$ cat config.mk
export PLATFORM = ihp-sg13g2
export DESIGN_NAME = uart_tx_ser
export DESIGN_NICKNAME = d
export VERILOG_FILES = /design/src/rtl/uart_tx_ser.sv
export SDC_FILE = /design/constraint.sdc
export NUM_CORES = 1
export LEC_CHECK = 0
export BUFFER_PORTS_ARGS = -buffer_cell sg13g2_buf_2
export CAP_MARGIN = 20
export CORE_ASPECT_RATIO = 0.5
export CORE_MARGIN = 25
export CORE_UTILIZATION = 55
export DETAILED_ROUTE_END_ITERATION = 12
export PLACE_DENSITY = 0.76
export SYNTH_ARGS = -nofsm -noshare
export SYNTH_HDL_FRONTEND = slang
export SYNTH_SLANG_ARGS = --single-unit
$ cat constraint.sdc
create_clock -name clk -period 2.9 [get_ports clk]
set_input_delay 0.435 -clock clk [delete_from_list [all_inputs] [get_ports clk]]
set_output_delay 0.435 -clock clk [all_outputs]
set_load 0.01 [all_outputs]
$ cat src/rtl/uart_tx_ser.sv
// UART serialiser with a small byte FIFO, optional parity and one/two stop bits.
// Define UART_TX_CTS_FLOW_EN to gate frame starts on cts; otherwise cts is ignored.
module uart_tx_ser #(
   parameter int DEPTH      = 4,
   parameter int OVERSAMPLE = 16
) (
   input  logic                     clk,
   input  logic                     rst_n,
   input  logic                     tick16,
   input  logic                     wr_valid,
   output logic                     wr_ready,
   input  logic [7:0]               wr_data,
   input  logic                     parity_en,
   input  logic                     parity_odd,
   input  logic                     two_stop,
   input  logic                     cts,
   output logic                     stx,
   output logic                     busy,
   output logic [$clog2(DEPTH):0]   fifo_count
);

   localparam int AW = $clog2(DEPTH);
   localparam int CW = AW + 1;
   localparam int TW = $clog2(OVERSAMPLE);

   localparam logic [2:0] ST_IDLE   = 3'd0;
   localparam logic [2:0] ST_START  = 3'd1;
   localparam logic [2:0] ST_DATA   = 3'd2;
   localparam logic [2:0] ST_PARITY = 3'd3;
   localparam logic [2:0] ST_STOP   = 3'd4;

   // Handshake: a byte moves on every rising clk edge where wr_valid && wr_ready;
   // wr_ready depends only on the registered count, so a full FIFO never accepts.
   logic [7:0]    mem [DEPTH];
   logic [AW-1:0] wr_ptr;
   logic [AW-1:0] rd_ptr;
   logic          push;
   logic          pop;
   logic          cts_ok;
   logic          start_ok;
   logic          bit_end;
   logic          last_stop;
   logic [7:0]    head;

   logic [2:0]    state;
   logic [TW-1:0] tick_cnt;
   logic [2:0]    bit_cnt;
   logic [7:0]    shift_q;
   logic          par_q;
   logic          par_en_q;
   logic          two_stop_q;

`ifdef UART_TX_CTS_FLOW_EN
   assign cts_ok = cts;
`else
   logic unused_cts;
   assign unused_cts = cts;
   assign cts_ok     = 1'b1;
`endif

   assign wr_ready  = (fifo_count < CW'(DEPTH));
   assign push      = wr_valid && wr_ready;
   assign head      = mem[rd_ptr];
   assign busy      = (state != ST_IDLE);
   assign bit_end   = tick16 && (tick_cnt == TW'(OVERSAMPLE - 1));
   assign start_ok  = tick16 && (fifo_count != '0) && cts_ok;
   assign last_stop = !(two_stop_q && (bit_cnt == 3'd0));
   // A frame begins either from idle or straight out of the final stop bit.
   assign pop       = start_ok && ((state == ST_IDLE) ||
                                   ((state == ST_STOP) && bit_end && last_stop));

   always_ff @(posedge clk) begin
      if (push) mem[wr_ptr] <= wr_data;
   end

   always_ff @(posedge clk or negedge rst_n) begin
      if (!rst_n) begin
         wr_ptr     <= '0;
         rd_ptr     <= '0;
         fifo_count <= '0;
      end else begin
         if (push) wr_ptr <= wr_ptr + 1'b1;
         if (pop)  rd_ptr <= rd_ptr + 1'b1;
         if (push && !pop)      fifo_count <= fifo_count + 1'b1;
         else if (pop && !push) fifo_count <= fifo_count - 1'b1;
      end
   end

   always_ff @(posedge clk or negedge rst_n) begin
      if (!rst_n) begin
         state      <= ST_IDLE;
         stx        <= 1'b1;
         tick_cnt   <= '0;
         bit_cnt    <= '0;
         shift_q    <= '0;
         par_q      <= 1'b0;
         par_en_q   <= 1'b0;
         two_stop_q <= 1'b0;
      end else if (tick16) begin
         if (pop) begin
            // Frame settings are captured here so later input changes cannot disturb it.
            state      <= ST_START;
            stx        <= 1'b0;
            tick_cnt   <= '0;
            bit_cnt    <= '0;
            shift_q    <= head;
            par_q      <= parity_odd ? ~^head : ^head;
            par_en_q   <= parity_en;
            two_stop_q <= two_stop;
         end else if (state != ST_IDLE) begin
            if (!bit_end) begin
               tick_cnt <= tick_cnt + 1'b1;
            end else begin
               tick_cnt <= '0;
               case (state)
                  ST_START: begin
                     stx     <= shift_q[0];
                     shift_q <= shift_q >> 1;
                     bit_cnt <= '0;
                     state   <= ST_DATA;
                  end
                  ST_DATA: begin
                     if (bit_cnt == 3'd7) begin
                        bit_cnt <= '0;
                        if (par_en_q) begin
                           stx   <= par_q;
                           state <= ST_PARITY;
                        end else begin
                           stx   <= 1'b1;
                           state <= ST_STOP;
                        end
                     end else begin
                        stx     <= shift_q[0];
                        shift_q <= shift_q >> 1;
                        bit_cnt <= bit_cnt + 1'b1;
                     end
                  end
                  ST_PARITY: begin
                     stx     <= 1'b1;
                     bit_cnt <= '0;
                     state   <= ST_STOP;
                  end
                  ST_STOP: begin
                     if (!last_stop) begin
                        bit_cnt <= 3'd1;
                     end else begin
                        stx   <= 1'b1;
                        state <= ST_IDLE;
                     end
                  end
                  default: begin
                     stx   <= 1'b1;
                     state <= ST_IDLE;
                  end
               endcase
            end
         end
      end
   end

endmodule

$ cat ihp-sg13g2_excerpts/config.mk
# From ihp-sg13g2/config.mk (excerpt)
# A value set with ?= is a default, which the design's own settings replace.
export DONT_USE_CELLS += \
sg13g2_lgcp_1 \
sg13g2_sighold \
sg13g2_slgcp_1 \
sg13g2_dfrbp_2
export IO_PLACER_V ?= Metal2
export IO_PLACER_H ?= Metal3
export CORE_MARGIN ?= 17.5
export PLACE_DENSITY ?= 0.65
export MIN_ROUTING_LAYER    ?= Metal2
export MAX_ROUTING_LAYER    ?= Metal5
$ cat ihp-sg13g2_excerpts/tech.lef
# From ihp-sg13g2/lef/sg13g2_tech.lef (excerpt)
LAYER Metal2
  TYPE ROUTING ;
  DIRECTION VERTICAL ;
  PITCH 0.48 ;
  WIDTH 0.20 ;
END Metal2
LAYER Metal3
  TYPE ROUTING ;
  DIRECTION HORIZONTAL ;
  PITCH 0.42 ;
  WIDTH 0.20 ;
END Metal3
LAYER Metal4
  TYPE ROUTING ;
  DIRECTION VERTICAL ;
  PITCH 0.48 ;
  WIDTH 0.20 ;
END Metal4
LAYER Metal5
  TYPE ROUTING ;
  DIRECTION HORIZONTAL ;
  PITCH 0.42 ;
  WIDTH 0.20 ;
END Metal5
# From ihp-sg13g2/lef/sg13g2_stdcell.lef (excerpt)
SITE CoreSite
  CLASS CORE ;
  SIZE 0.48 BY 3.78 ;
END CoreSite
$ cat ihp-sg13g2_excerpts/setRC.tcl
# From ihp-sg13g2/setRC.tcl (excerpt)
# kohm/um and pF/um, for estimates until the routed wires are extracted.
set_layer_rc -layer Metal2 -resistance 2.53519E-03 -capacitance 1.69121E-04
set_layer_rc -layer Metal3 -resistance 1.54329E-03 -capacitance 1.82832E-04
set_layer_rc -layer Metal4 -resistance 6.31424E-04 -capacitance 1.66454E-04
set_layer_rc -layer Metal5 -resistance 6.84051E-04 -capacitance 8.57431E-05
set_wire_rc -signal -resistance 2.07259E-03 -capacitance 1.73072E-04
set_wire_rc -clock -resistance 2.48603E-03 -capacitance 1.44812E-04
$ cat ihp-sg13g2_excerpts/cells.lib
/* An excerpt, not the whole library; the values are those that the flow read. It holds, for a
   selection of cell families, the type with the most total area after synthesis of the first run.
   Some cells of the worst setup path after synthesis of the first run are included. Some of that
   path's arcs have their delay table, with only the index points near the path's slews and loads.
   Where several tables fit an arc's edges, the slowest sets its delay; tables that set no delay on
   this path are left out. The other tables are samples, cut to their first index points. Everything
   else is left out. */
/* ihp-sg13g2/lib/sg13g2_stdcell_typ_1p20V_25C.lib */
library (sg13g2_stdcell_typ_1p20V_25C) {
  delay_model : table_lookup;
  capacitive_load_unit (1,pf);
  leakage_power_unit : "1pW";
  time_unit : "1ns";
  voltage_unit : "1V";
  input_threshold_pct_fall : 50;
  input_threshold_pct_rise : 50;
  nom_temperature : 25;
  nom_voltage : 1.2;
  output_threshold_pct_fall : 50;
  output_threshold_pct_rise : 50;
  slew_lower_threshold_pct_fall : 20;
  slew_lower_threshold_pct_rise : 20;
  slew_upper_threshold_pct_fall : 80;
  slew_upper_threshold_pct_rise : 80;
  operating_conditions (sg13g2_stdcell_typ_1p20V_25C) {
    process : 1;
    temperature : 25;
    voltage : 1.2;
  }
  lu_table_template (TIMING_DELAY_7x7ds1) {
    variable_1 : input_net_transition;
    variable_2 : total_output_net_capacitance;
  }
  power_lut_template (passive_POWER_7x1ds1) {
    variable_1 : input_transition_time;
  }
  cell (sg13g2_dfrbpq_1) {
    area : 48.9888;
    cell_leakage_power : 510.516;
    pin (Q) {
      direction : "output";
      function : "IQ";
      max_capacitance : 0.3;
    }
    pin (CLK) {
      direction : "input";
      capacitance : 0.00276968;
      rise_capacitance : 0.00296935;
      fall_capacitance : 0.00253673;
      internal_power () {
        rise_power (passive_POWER_7x1ds1) {
          index_1 ("0.0186, 0.0966");
          values ( \
            "0.0110468, 0.0106605" \
          );
        }
      }
    }
    pin (D) {
      direction : "input";
      capacitance : 0.00141962;
      rise_capacitance : 0.00140953;
      fall_capacitance : 0.00142972;
    }
    pin (RESET_B) {
      direction : "input";
      capacitance : 0.00508666;
      rise_capacitance : 0.00509659;
      fall_capacitance : 0.00507838;
    }
    ff (IQ,IQN) {
      clear : "RESET_B'";
      clocked_on : "CLK";
      next_state : "D";
    }
  }
  cell (sg13g2_mux2_1) {
    area : 18.144;
    cell_leakage_power : 246.339;
    pin (X) {
      direction : "output";
      function : "(!S*A0)+(S*A1)";
      max_capacitance : 0.3;
      timing () {
        related_pin : "S";
        timing_sense : negative_unate;
        timing_type : combinational;
        when : "(A0 * !A1)";
        cell_fall (TIMING_DELAY_7x7ds1) {
          index_1 ("0.174, 0.3294");
          index_2 ("0.001, 0.0234");
          values ( \
            "0.193266, 0.259153", \
            "0.223782, 0.289763" \
          );
        }
      }
    }
    pin (A0) {
      direction : "input";
      capacitance : 0.00278055;
      rise_capacitance : 0.00282301;
      fall_capacitance : 0.00273808;
    }
    pin (A1) {
      direction : "input";
      capacitance : 0.00288461;
      rise_capacitance : 0.0029269;
      fall_capacitance : 0.00284232;
    }
    pin (S) {
      direction : "input";
      capacitance : 0.00505031;
      rise_capacitance : 0.00509659;
      fall_capacitance : 0.00500403;
    }
  }
  cell (sg13g2_nand2_1) {
    area : 7.2576;
    cell_leakage_power : 81.2456;
    pin (Y) {
      direction : "output";
      function : "!(A*B)";
      max_capacitance : 0.3;
      timing () {
        related_pin : "B";
        timing_sense : negative_unate;
        timing_type : combinational;
        cell_fall (TIMING_DELAY_7x7ds1) {
          index_1 ("0.0966, 0.174");
          index_2 ("0.001, 0.0234, 0.039");
          values ( \
            "0.0596944, 0.16506, 0.229528", \
            "0.0739712, 0.196359, 0.264002" \
          );
        }
      }
    }
    pin (A) {
      direction : "input";
      capacitance : 0.00288593;
      rise_capacitance : 0.00292764;
      fall_capacitance : 0.00284422;
    }
    pin (B) {
      direction : "input";
      capacitance : 0.00297812;
      rise_capacitance : 0.00309603;
      fall_capacitance : 0.0028602;
    }
  }
  cell (sg13g2_nor2_2) {
    area : 10.8864;
    pin (Y) {
      direction : "output";
      function : "!(A+B)";
      max_capacitance : 0.3;
      timing () {
        related_pin : "B";
        timing_sense : negative_unate;
        timing_type : combinational;
        cell_rise (TIMING_DELAY_7x7ds1) {
          index_1 ("0.0186, 0.0966, 0.174");
          index_2 ("0.039, 0.0648");
          values ( \
            "0.144975, 0.219761", \
            "0.179925, 0.255235", \
            "0.212425, 0.289809" \
          );
        }
      }
    }
    pin (A) {
      direction : "input";
      capacitance : 0.00580332;
      rise_capacitance : 0.0057576;
      fall_capacitance : 0.00584904;
    }
    pin (B) {
      direction : "input";
      capacitance : 0.00560432;
      rise_capacitance : 0.00575112;
      fall_capacitance : 0.00545751;
    }
  }
  cell (sg13g2_nor2b_1) {
    area : 9.072;
    pin (Y) {
      direction : "output";
      function : "!(A+!B_N)";
      max_capacitance : 0.3;
      timing () {
        related_pin : "B_N";
        timing_sense : positive_unate;
        timing_type : combinational;
        cell_rise (TIMING_DELAY_7x7ds1) {
          index_1 ("0.0186, 0.0966, 0.174");
          index_2 ("0.001, 0.0234");
          values ( \
            "0.0718906, 0.203199", \
            "0.105429, 0.236985", \
            "0.126989, 0.258726" \
          );
        }
      }
    }
    pin (A) {
      direction : "input";
      capacitance : 0.00292348;
      rise_capacitance : 0.00299738;
      fall_capacitance : 0.00284958;
    }
    pin (B_N) {
      direction : "input";
      capacitance : 0.00226593;
      rise_capacitance : 0.00229613;
      fall_capacitance : 0.00223574;
    }
  }
  cell (sg13g2_o21ai_1) {
    area : 9.072;
    cell_leakage_power : 126.64;
    pin (Y) {
      direction : "output";
      function : "!((A1+A2)*B1)";
      max_capacitance : 0.3;
    }
    pin (A1) {
      direction : "input";
      capacitance : 0.00337155;
      rise_capacitance : 0.00346418;
      fall_capacitance : 0.00327892;
    }
    pin (A2) {
      direction : "input";
      capacitance : 0.0033406;
      rise_capacitance : 0.00352754;
      fall_capacitance : 0.00315366;
    }
    pin (B1) {
      direction : "input";
      capacitance : 0.00320963;
      rise_capacitance : 0.00329962;
      fall_capacitance : 0.00311964;
    }
  }
  cell (sg13g2_xnor2_1) {
    area : 14.5152;
    cell_leakage_power : 194.767;
    pin (Y) {
      direction : "output";
      function : "!(A^B)";
      max_capacitance : 0.3;
    }
    pin (A) {
      direction : "input";
      capacitance : 0.00562179;
      rise_capacitance : 0.00565498;
      fall_capacitance : 0.0055886;
    }
    pin (B) {
      direction : "input";
      capacitance : 0.00508831;
      rise_capacitance : 0.00510961;
      fall_capacitance : 0.00506701;
    }
  }
}
# Use of the excerpt's cells after synthesis of the first run

Instances and area:

| library cell                  | number | area of all instances (sq um) |
|---|---|---|
| dfrbpq_1                      | 61     | 2988.3 |
| mux2_1                        | 45     | 816.5 |
| xnor2_1                       | 12     | 174.2 |
| o21ai_1                       | 15     | 136.1 |
| nand2_1                       | 18     | 130.6 |
| nor2b_1                       | 6      | 54.4 |
| nor2_2                        | 2      | 21.8 |
| types not in the excerpt (24) | 87     | 1075.8 |
| all cells                     | 246    | 5397.7 |

# Cell delays on the worst setup path before layout of the first run

Ideal clock, no wire load.

Path kind: input-to-reg
Input arrival: 0.4350 ns

Arc by arc:

| library cell | timing arc | edge in and out | input slew (ns) | fanout | output load (pF) | arc delay (ns) | output arrival (ns) |
|---|---|---|---|---|---|---|---|
| nor2b_1      | B_N -> Y   | rise -> rise    | 0.0000          | 4      | 0.0164           | 0.1542         | 0.5892 |
| nand2_1      | B -> Y     | rise -> fall    | 0.1562          | 3      | 0.0160           | 0.1499         | 0.7392 |
| nor2_2       | B -> Y     | fall -> rise    | 0.1136          | 8      | 0.0408           | 0.1923         | 0.9314 |
| mux2_1       | S -> X     | rise -> fall    | 0.1891          | 1      | 0.0014           | 0.1975         | 1.1289 |

Data arrival time: 1.1289 ns
Data required time: 2.7784 ns
Slack: 1.6494 ns

==> reports/metrics.yaml, run 1 <==
yosys:
  synthSimpleGateAreaFrac_pct: 10.62
  netlist_instances: 246
  synth_xor_area_share_pct: 4.303
  ys_seq_area_share_pct: 55.36
  ys_seq_elements: 61
  syn-cell-area_um2: 5398
  muxShareOfSynthArea_pct: 20.77
  synth-warning-count: 1
  yosysUniqueCellTypes: 31
  synth_area_per_cell_um2: 21.94
  synth_comb_area_leader: "multiplexers"
  synth_compound_area_share_pct: 5.712
outcome:
  outcome: "finished with violations"
  violations: "fanout limit"
layout:
  drive_above_1_share_pct: 13.98
  num_antenna_cells: 0
  final_common_cell: "dfrbpq_1"
  final_cell_mix: "dfrbpq_1, mux2_1, tiehi, buf_2, nand2_1"
  area_delta_synth_final_pct: 21.38
  nets: 337
  nFillCells: 403
timing:
  fmax_mhz: 607.9
  fin_worst_skew_ns: 0.009814
  drv_fanout: 1
  min_period_over_period_pct: 56.72
  drv_slew: 0
  setup_viol_count_final: 0
  hold_viol: 0
  rsz0062_at_grt: "no"
  worstMarginPinSlew_ns: 0.4846
  min_period_ns: 1.645
  tns_ns: 0
  slew_headroom_pct: 80.67
cts:
  clk_latency_ns: 0.29
  cts.clk_slew.worst_paths_ns: 0.03
  cts_tree: "built"
  clkSinkCount: 61
  ctsLongestPathBuffers: 2
  cts_hold_buf: 0
  cts_resized: 0
  root_buffer: "buf_8"
  htreeDepth: 4
  numCtsBuffers: 17
  post-cts-setup-buffer-count: 0
power:
  power_leakage_nw: 235.9
  ir_drop_mv: 13.38
  pwr_density_cell_nw_per_um2: 603.8
  total_power_mw: 3.956
route:
  post_drt_wl_per_cell_um: 25.26
  drt_pass1_iterations: 4
  num_vias: 1951
  ant_nets: 0
  metal2_length_um: 4571
  drc: 0
  vias_per_cell: 6.059
  route.metal4.wl_um: 72
  first_iter_violations: 98
  dr_wl_metal3_um: 3489
  routed_wl_um: 8133
floorplan:
  well_tap_count: 0
  num_rows: 18
  die_h_um: 120.1
  initial_core_util_pct: 56.99
  core_area_um2: 9471
  dieArea_um2: 22820
  io_pins: 22
  chipWidth_um: 190.1
setup_path:
  worst-setup-path-type: "reg -> reg"
  cp.required_ns: 3.08
  cp.arrival_ns: 1.82
  crit_path_end_kind: "flop"
  crit_path_start_kind: "flop"
  critical_path.max_fanout: 7
global_routing:
  grt_pass1_vias: 2081
  overflow: 0
  grt_max_degree: 17
  grt_pass1_wl_um: 13280
  antenna_found_initial: 0
  grtUsageTotal_pct: 5.211
flow_run:
  cap_violations: 0
placed_design:
  place.port_buffers: 20
  gp_congestion: 0.4736
  hpwl_um: 5786
hold_path:
  hold_class: "reg -> reg"
==> per-layer routing <==
| layer | up-vias | share of wire [%] | global-route usage, % |
|---|---|---|---|
| Metal2 | 883 | 56 | 13.45 |
| Metal5 | - | 0 | 0 |
| Metal1 | 1047 | - | - |
| Metal3 | 21 | 43 | 8.092 |
| Metal4 | 0 | 0.89 | 0 |
==> report_power, final <==
group	internal (mW)	switching, mW
Combinational	0.543	0.405
Sequential	1.68	0.200
Clock	0.826	0.299
==> sequential cells by signal, indices dropped and copies added, names as in the netlist <==
name,flops
fifo_count,3
wr_ptr,2
par_q,1
two_stop_q,1
mem,32
par_en_q,1
state,3
shift_q,8
stx,1
bit_cnt,3
rd_ptr,2
tick_cnt,4
==> worst max-delay path, cell delays in order (launching register included) <==
cell and delay, ns:
dfrbpq_1 0.35, buf_1 0.27, mux4_1 0.32, xor2_1 0.13
xnor2_1 0.12, xnor2_1 0.12, xnor2_1 0.12, mux2_1 0.12
==> metrics by stage <==
step	instances	hold WS, ns	setup slack [ns]	cell area [um^2]	utilization, %
4_1_cts	322	0.3018	1.246	6552	69.18
2_1_floorplan	277	0.2667	1.649	5623	-
6_report	322	0.3005	1.255	6552	69.18
3_5_place_dp	302	0.2935	1.267	5786	61.09
3_3_place_gp	302	0.2794	1.277	5786	61.09
5_1_grt	322	0.3011	1.159	6552	69.18
==> final cells by class <==
cell class / instances / area, um^2 / area share, %
flip-flops and latches: 61 / 2988 / 45.61
multi-input cells: 165 / 2235 / 34.12
clock buffers: 17 / 749.3 / 11.44
repair buffers: 30 / 254.0 / 3.877
tie cells: 32 / 232.2 / 3.545
inverters: 14 / 76.20 / 1.163
clock inverters: 3 / 16.33 / 0.2492
==> cell usage after synthesis, drive strengths merged <==
cell,n,area [um^2]
dfrbpq,61,2988
mux2,45,816.5
nand2,19,141.5
o21ai,15,136.1
inv,14,76.20
a21oi,12,114.3
nor2,12,94.35
xnor2,12,174.2
mux4,8,304.8
nand3,8,72.58
nor3,8,94.35
nor2b,6,54.43
buf,5,90.72
a22oi,4,43.39
nand2b,4,36.29
xor2,4,58.06
nand4,2,21.77
a221oi,1,14.52
and2,1,9.072
and4,1,16.33
nor4,1,10.89
or2,1,9.072
or3,1,12.70
tiehi,1,7.258
==> path summary, 6_finish.rpt <==
path	from	end	slack [ns]	cells after the start
max in group asynchronous	rst_n	wr_ptr[1]	2.04	3
max reg2reg	rd_ptr[0]	par_q	1.26	7
min	stx	stx	0.30	2
min reg2reg	stx	stx	0.30	2
min in group asynchronous	rst_n	bit_cnt[2]	0.33	1
max	rd_ptr[0]	par_q	1.26	7
==> cells by family after synthesis <==
logic type,count (synthesis)
buffers and inverters,19
xor gates and xnor gates,16
AOI/OAI and AO/OA,32
other,1
DFF,61
muxes,53
and+or+nand+nor,64
Power figures use the tool's default switching activity.
==> inputs of run 2 (changes only) <==
--- a/config.mk
+++ b/config.mk
@@ -5,6 +5,7 @@
 export SDC_FILE = /design/constraint.sdc
 export NUM_CORES = 1
 export LEC_CHECK = 0
+export ABC_AREA = 1
 export BUFFER_PORTS_ARGS = -buffer_cell sg13g2_buf_2
 export CAP_MARGIN = 20
 export CORE_ASPECT_RATIO = 0.5
==> constraint.sdc (replaced) <==
create_clock -name clk -period 1.7 [get_ports clk]
set_input_delay 0.255 -clock clk [delete_from_list [all_inputs] [get_ports clk]]
set_output_delay 0.255 -clock clk [all_outputs]
set_load 0.01 [all_outputs]
==> run 2 against run 1 <==
- the flow still finishes with violations (fanout limit)
- non-clock buffer count grew 17
- sequential share of layout area decreased by 1.9 points
- die area is 2.5% higher
- design area increased by 4.3%
- synthesized cell count up 52%
- global-route usage up 0.90 points
- power up 74%
- final cell count grew 42%
- maximum frequency increased by 10%
- via count grew 36%
- critical endpoint is now fifo_count[1]
==> reports/metrics.yaml, run 2 <==
placed_design:
  hpwl_um: 6940  # was 5786 um
  place_area_um2: 6066  # was 5786 um^2
  gp_congestion: 0.4793  # was 0.4736
  place.port_buffers: 20  # unchanged
global_routing:
  overflow: 0  # unchanged
  grt_pass1_vias: 2652  # was 2081
  antenna_found_initial: 0  # unchanged
  grt_max_degree: 17  # unchanged
  grt_pass1_wl_um: 15960  # was 13280 um
  grtUsageTotal_pct: 6.107  # was 5.211%
layout:
  final_common_cell: "nand2_1"  # was dfrbpq_1
  nets: 473  # was 337
  num_antenna_cells: 0  # unchanged
  seqCellArea_um2: 2988  # unchanged
  final_area_um2: 6831  # was 6552 um^2
  regMostFlops: "mem"  # unchanged
  multi_input_area_um2: 2157  # was 2235 um^2
  area_delta_synth_final_pct: 22.00  # was 21.38%
  postLayoutCoreUtil_pct: 70.66  # was 69.18%
  drive_above_1_share_pct: 9.825  # was 13.98%
  biggestRegsByFlops: "mem (32), shift_q (8), tick_cnt (4)"  # unchanged
  largest_reg_flops: 32  # unchanged
  nFillCells: 460  # was 403
  final_cell_mix: "nand2_1, o21ai_1, dfrbpq_1, inv_1, tiehi"  # was dfrbpq_1, mux2_1, tiehi, buf_2, nand2_1
route:
  routed_wl_um: 9576  # was 8133 um
  drc: 0  # unchanged
  post_drt_wl_per_cell_um: 20.91  # was 25.26 um
  route.metal4.wl_um: 310  # was 72 um
  metal2_length_um: 5254  # was 4571 um
  num_vias: 2659  # was 1951
  drt_pass1_iterations: 4  # unchanged
  dr_wl_metal3_um: 3986  # was 3489 um
  first_iter_violations: 177  # was 98
  vias_per_cell: 5.806  # was 6.059
  ant_nets: 0  # unchanged
timing:
  min_period_ns: 1.494  # was 1.645 ns
  worstMarginPinSlew_ns: 0.4222  # was 0.4846 ns
  drv_fanout: 1  # unchanged
  fmax_mhz: 669.2  # was 607.9 MHz
  hold_viol: 0  # unchanged
  slew_headroom_pct: 83.16  # was 80.67%
  rsz0062_at_grt: "no"  # unchanged
  fin_worst_skew_ns: 0.003973  # was 0.009814 ns
  tns_ns: 0  # unchanged
  setup_viol_count_final: 0  # unchanged
  holdWs_ns: 0.1505  # was 0.3005 ns
  drv_slew: 0  # unchanged
  min_period_over_period_pct: 87.91  # was 56.72%
power:
  ir_drop_mv: 11.85  # was 13.38 mV
  pwr_density_cell_nw_per_um2: 1007  # was 603.8 nW/um^2
  power_leakage_nw: 223.3  # was 235.9 nW
  total_power_mw: 6.879  # was 3.956 mW
yosys:
  netlist_instances: 374  # was 246
  yosysMostFrequentCell: "nand2_1"  # was dfrbpq_1
  ys_top_cells_by_count: "nand2_1, o21ai_1, dfrbpq_1, inv_1, a21oi_1"  # was dfrbpq_1, mux2_1, nand2_1, o21ai_1, inv_1
  synth-warning-count: 1  # unchanged
  yosysUniqueCellTypes: 30  # was 31
  ys_seq_elements: 61  # unchanged
  yosys.area.top_type: "dfrbpq_1"  # unchanged
  yosys-top-cells-area: "dfrbpq_1, o21ai_1, nand2_1, inv_1, a21oi_1"  # was dfrbpq_1, mux2_1, mux4_1, xnor2_1, o21ai_1
  syn-cell-area_um2: 5599  # was 5398 um^2
  ys_seq_area_share_pct: 53.37  # was 55.36%
  synth_top_area_share_pct: 53.37  # was 55.36%
  synthFlopType: "dfrbpq_1"  # unchanged
  synth_area_per_cell_um2: 14.97  # was 21.94 um^2
floorplan:
  num_rows: 18  # unchanged
  die_h_um: 121.3  # was 120.1 um
  io_pins: 22  # unchanged
  well_tap_count: 0  # unchanged
  chipWidth_um: 192.7  # was 190.1 um
  initial_core_util_pct: 57.92  # was 56.99%
  dieArea_um2: 23380  # was 22820 um^2
  core_area_um2: 9667  # was 9471 um^2
hold_path:
  hold_class: "in -> reg"  # was reg -> reg
cts:
  cts_resized: 0  # unchanged
  ctsLongestPathBuffers: 2  # unchanged
  clkSinkCount: 61  # unchanged
  cts_tree: "built"  # unchanged
  cts.clk_slew.worst_paths_ns: 0.03  # about the same
  cts_hold_buf: 0  # unchanged
  htreeDepth: 4  # unchanged
  clk_latency_ns: 0.29  # about the same
  numCtsBuffers: 17  # unchanged
  post-cts-setup-buffer-count: 0  # unchanged
  root_buffer: "buf_8"  # unchanged
setup_path:
  critical_path.max_fanout: 8  # was 7
  crit_path_start_kind: "flop"  # unchanged
  cp.required_ns: 1.86  # was 3.08 ns
  crit_path_end_kind: "flop"  # unchanged
  worst-setup-path-type: "reg -> reg"  # unchanged
  cp.arrival_ns: 1.65  # was 1.82 ns
outcome:
  outcome: "finished with violations"  # unchanged
  violations: "fanout limit"  # unchanged
flow_run:
  cap_violations: 0  # unchanged
## run 2: cell types whose count changed after synthesis, sizes merged, moves of 5 or more
| cell | change |
|---|---|
| nor3 | -5 |
| buf | +9 |
| nand3 | +16 |
| nor2 | +10 |
| a21oi | +14 |
| nand2 | +52 |
| mux2 | -44 |
| o21ai | +49 |
| mux4 | -8 |
| inv | +41 |
## run 2: metal layers
metal / track usage [%] / up-vias / part of all wire [%]
Metal4: 0.1779 / 2 / 3.2
Metal1: - / 1404 / -
Metal3: 9.136 / 71 / 42
Metal2: 16.01 / 1182 / 55
Metal5: 0 / - / 0.26
## run 2: cell families after synthesis
kind of cell,after synthesis,synth area share [%]
AND/OR/NAND/NOR,132,18.80
AO/OA/AOI/OAI,101,17.07
XOR/XNOR,9,2.333
flip-flops,61,53.37
buffers and inverters,69,7.972
multiplexers,1,0.3241
other,1,0.1296
## run 2: path summary, 6_finish.rpt
kind | end | cells after the start | from | slack [ns]
min in group asynchronous | fifo_count[1] | 1 | rst_n | 0.21
min reg2reg | mem[0][2] | 2 | mem[0][2] | 0.29
min | par_en_q | 3 | parity_en | 0.15
max in group asynchronous | rd_ptr[1] | 3 | rst_n | 1.06
max reg2reg | fifo_count[1] | 10 | state[0] | 0.21
max | fifo_count[1] | 10 | state[0] | 0.21
## run 2: worst max-delay path, stage by stage (launching register included)
cell and delay [ns]:
dfrbpq_1 0.21, nor2_1 0.13, nand2_1 0.08, nor2_1 0.10
nand2_1 0.08, nand2_1 0.07, nand2_2 0.12, buf_1 0.18
xnor2_1 0.21, nand3b_1 0.13, o21ai_1 0.05
## run 2: per-stage QoR
step                std cells  worst slack, ns
floorplan                 405           0.5951
global placement          438           0.3388
detailed placement        438           0.2473
CTS                       458           0.2186
global route              458          0.07735
finish                    458           0.2056
## run 2: area by class of cell
type / count / share of cell area (%)
clock inverters: 3 / 0.2390
clock buffers: 17 / 10.97
inverters: 55 / 4.489
repair buffers: 47 / 5.578
multi-input cells: 243 / 31.58
flip-flops and latches: 61 / 43.75
tie cells: 32 / 3.400
## run 2: power by group
group	total [mW]	switching (mW)	internal, mW
clock network	1.92	0.514	1.41
logic	1.87	1.14	0.728
registers	3.09	0.246	2.84
==> inputs of run 3 (changes only) <==
--- a/config.mk
+++ b/config.mk
@@ -10,9 +10,8 @@
 export CAP_MARGIN = 20
 export CORE_ASPECT_RATIO = 0.5
 export CORE_MARGIN = 25
-export CORE_UTILIZATION = 55
+export CORE_UTILIZATION = 40
 export DETAILED_ROUTE_END_ITERATION = 12
-export PLACE_DENSITY = 0.76
 export SYNTH_ARGS = -nofsm -noshare
 export SYNTH_HDL_FRONTEND = slang
 export SYNTH_SLANG_ARGS = --single-unit
==> run 3 against run 2 <==
- the run still ends with fanout limit unresolved
- first-iteration DRC count decreased by 62%
- routed wire length down 7.2%
- combinational power shrank 3%
- setup slack improved by 0.14 ns
- largest power group unchanged
- maximum frequency up 11%
- sequential share of layout area is 0.16 points higher
==> reports/metrics.yaml, run 3 (same netlist as run 2, synthesis figures left out) <==
timing:
  worstMarginPinSlew_ns: 0.2647  # was 0.4222 ns
  drv_fanout: 1  # unchanged
  min_period_over_period_pct: 79.52  # was 87.91%
  drv_slew: 0  # unchanged
  fmax_mhz: 739.8  # was 669.2 MHz
  slew_headroom_pct: 89.44  # was 83.16%
  hold_viol: 0  # unchanged
  worst_slack_ns: 0.3482  # was 0.2056 ns
  setup_viol_count_final: 0  # unchanged
  tns_ns: 0  # unchanged
  fin_worst_skew_ns: 0.003975  # was 0.003973 ns
  rsz0062_at_grt: "no"  # unchanged
  min_period_ns: 1.352  # was 1.494 ns
floorplan:
  num_rows: 21  # was 18
  die_h_um: 133.7  # was 121.3 um
  io_pins: 22  # unchanged
  dieArea_um2: 29050  # was 23380 um^2
  core_area_um2: 13220  # was 9667 um^2
  well_tap_count: 0  # unchanged
  chipWidth_um: 217.3  # was 192.7 um
  initial_core_util_pct: 42.35  # was 57.92%
route:
  drt_pass1_iterations: 4  # unchanged
  metal2_length_um: 4701  # was 5254 um
  first_iter_violations: 68  # was 177
  drc: 0  # unchanged
  num_vias: 2502  # was 2659
  ant_nets: 0  # unchanged
  post_drt_wl_per_cell_um: 19.54  # was 20.91 um
  dr_wl_metal3_um: 4049  # was 3986 um
  vias_per_cell: 5.499  # was 5.806
  routed_wl_um: 8891  # was 9576 um
  route.metal4.wl_um: 140  # was 310 um
setup_path:
  r2r_cells: 11  # was 10
  cp.arrival_ns: 1.51  # was 1.65 ns
  r2r_start: "bit_cnt[0]"  # was state[0]
  crit_path_start_kind: "flop"  # unchanged
  reg2reg_to: "tick_cnt[3]"  # was fifo_count[1]
  worst-setup-path-type: "reg -> reg"  # unchanged
  cp.required_ns: 1.86  # about the same
  regToRegSetupSlack_ns: 0.35  # was 0.21 ns
  critical_path.max_fanout: 8  # unchanged
  crit_path_end_kind: "flop"  # unchanged
layout:
  final_area_um2: 6806  # was 6831 um^2
  nFillCells: 766  # was 460
  num_antenna_cells: 0  # unchanged
  final_common_cell: "nand2_1"  # unchanged
  regMostFlops: "mem"  # unchanged
  largest_reg_flops: 32  # unchanged
  final_cell_mix: "nand2_1, o21ai_1, dfrbpq_1, inv_1, tiehi"  # unchanged
  drive_above_1_share_pct: 9.451  # was 9.825%
  biggestRegsByFlops: "mem (32), shift_q (8), tick_cnt (4)"  # unchanged
  nets: 470  # was 473
  multi_input_area_um2: 2157  # unchanged
  seqCellArea_um2: 2988  # unchanged
  area_delta_synth_final_pct: 21.55  # was 22.00%
  final_cells: 455  # was 458
cts:
  clk_latency_ns: 0.29  # about the same
  post-cts-setup-buffer-count: 0  # unchanged
  cts.clk_slew.worst_paths_ns: 0.03  # about the same
  ctsLongestPathBuffers: 2  # unchanged
  cts_resized: 0  # unchanged
  cts_tree: "built"  # unchanged
  numCtsBuffers: 17  # unchanged
  clkSinkCount: 61  # unchanged
  cts_hold_buf: 0  # unchanged
  htreeDepth: 4  # unchanged
  root_buffer: "buf_8"  # unchanged
power:
  pwr_density_cell_nw_per_um2: 999.2  # was 1007 nW/um^2
  power_leakage_nw: 440.4  # was 223.3 nW
  ir_drop_mv: 6.922  # was 11.85 mV
hold_path:
  hold_class: "in -> reg"  # unchanged
  holdCritStartpoint: "two_stop"  # was parity_en
  whs_endpoint: "two_stop_q"  # was par_en_q
  hold-path-cell-count: 2  # was 3
outcome:
  outcome: "finished with violations"  # unchanged
  violations: "fanout limit"  # unchanged
global_routing:
  grt_pass1_vias: 2594  # was 2652
  grt_max_degree: 17  # unchanged
  grtUsageTotal_pct: 4.377  # was 6.107%
  overflow: 0  # unchanged
  antenna_found_initial: 0  # unchanged
  grt_pass1_wl_um: 14540  # was 15960 um
placed_design:
  gp_congestion: 0.4519  # was 0.4793
  place.port_buffers: 20  # unchanged
  dp.cells: 435  # was 438
  hpwl_um: 6774  # was 6940 um
  pre_cts_ws_ns: 0.3537  # was 0.2473 ns
  place_area_um2: 6040  # was 6066 um^2
flow_run:
  cap_violations: 0  # unchanged
run 3: cell types whose count changed in the layout (fill, tap and decap cells not counted):
cell | before | now
buf_2 | 22 | 20
buf_1 | 25 | 24
run 3: metal layers:
metal,GRT usage [%],share of wire [%]
Metal3,7.536,46
Metal5,0,0
Metal2,10.29,53
Metal4,0,1.6
run 3: final cells by class:
type	count	area share, %
inverter	55	4.505
timing repair buffer	44	5.225
tie	32	3.412
clock inverter	3	0.2399
clock buffer	17	11.01
multi-input combinational	243	31.70
sequential	61	43.91
run 3: critical path: stages, from the launching register on:
cell      delay [ns]
dfrbpq_1        0.19
inv_1           0.05
nand2_1         0.07
nor2_1          0.11
nor2_1          0.06
nand2_1         0.03
nand2_1         0.08
nand2_2         0.11
buf_1           0.23
nand2_1         0.12
or3_1           0.15
o21ai_1         0.04
run 3: report_power, final:
part	total, mW	switching (mW)	internal, mW
Clock	1.92	0.507	1.41
Combinational	1.81	1.09	0.720
Sequential	3.07	0.231	2.84
Total	6.80	1.83	4.97
run 3: worst max-delay path by stage:
stage / start / cells after the start / slack (ns) / end
2_1_floorplan: rd_ptr[1] / 11 / 0.60 / par_q
3_3_place_gp: rd_ptr[0] / 13 / 0.37 / par_q
3_5_place_dp: rd_ptr[0] / 13 / 0.35 / par_q
4_1_cts: rd_ptr[0] / 13 / 0.34 / par_q
5_1_grt: rd_ptr[0] / 12 / 0.16 / par_q
6_report: bit_cnt[0] / 11 / 0.35 / tick_cnt[3]
run 3: stage by stage:
step / util, % / hold WS, ns / total power, mW
finish: 51.48 / 0.1588 / 6.800
global route: 51.48 / 0.1214 / 7.224
CTS: 51.48 / 0.1439 / 6.857
detailed placement: 45.68 / 0.2814 / 4.910
global placement: 45.68 / 0.2781 / 4.852
floorplan: - / 0.2658 / 4.452
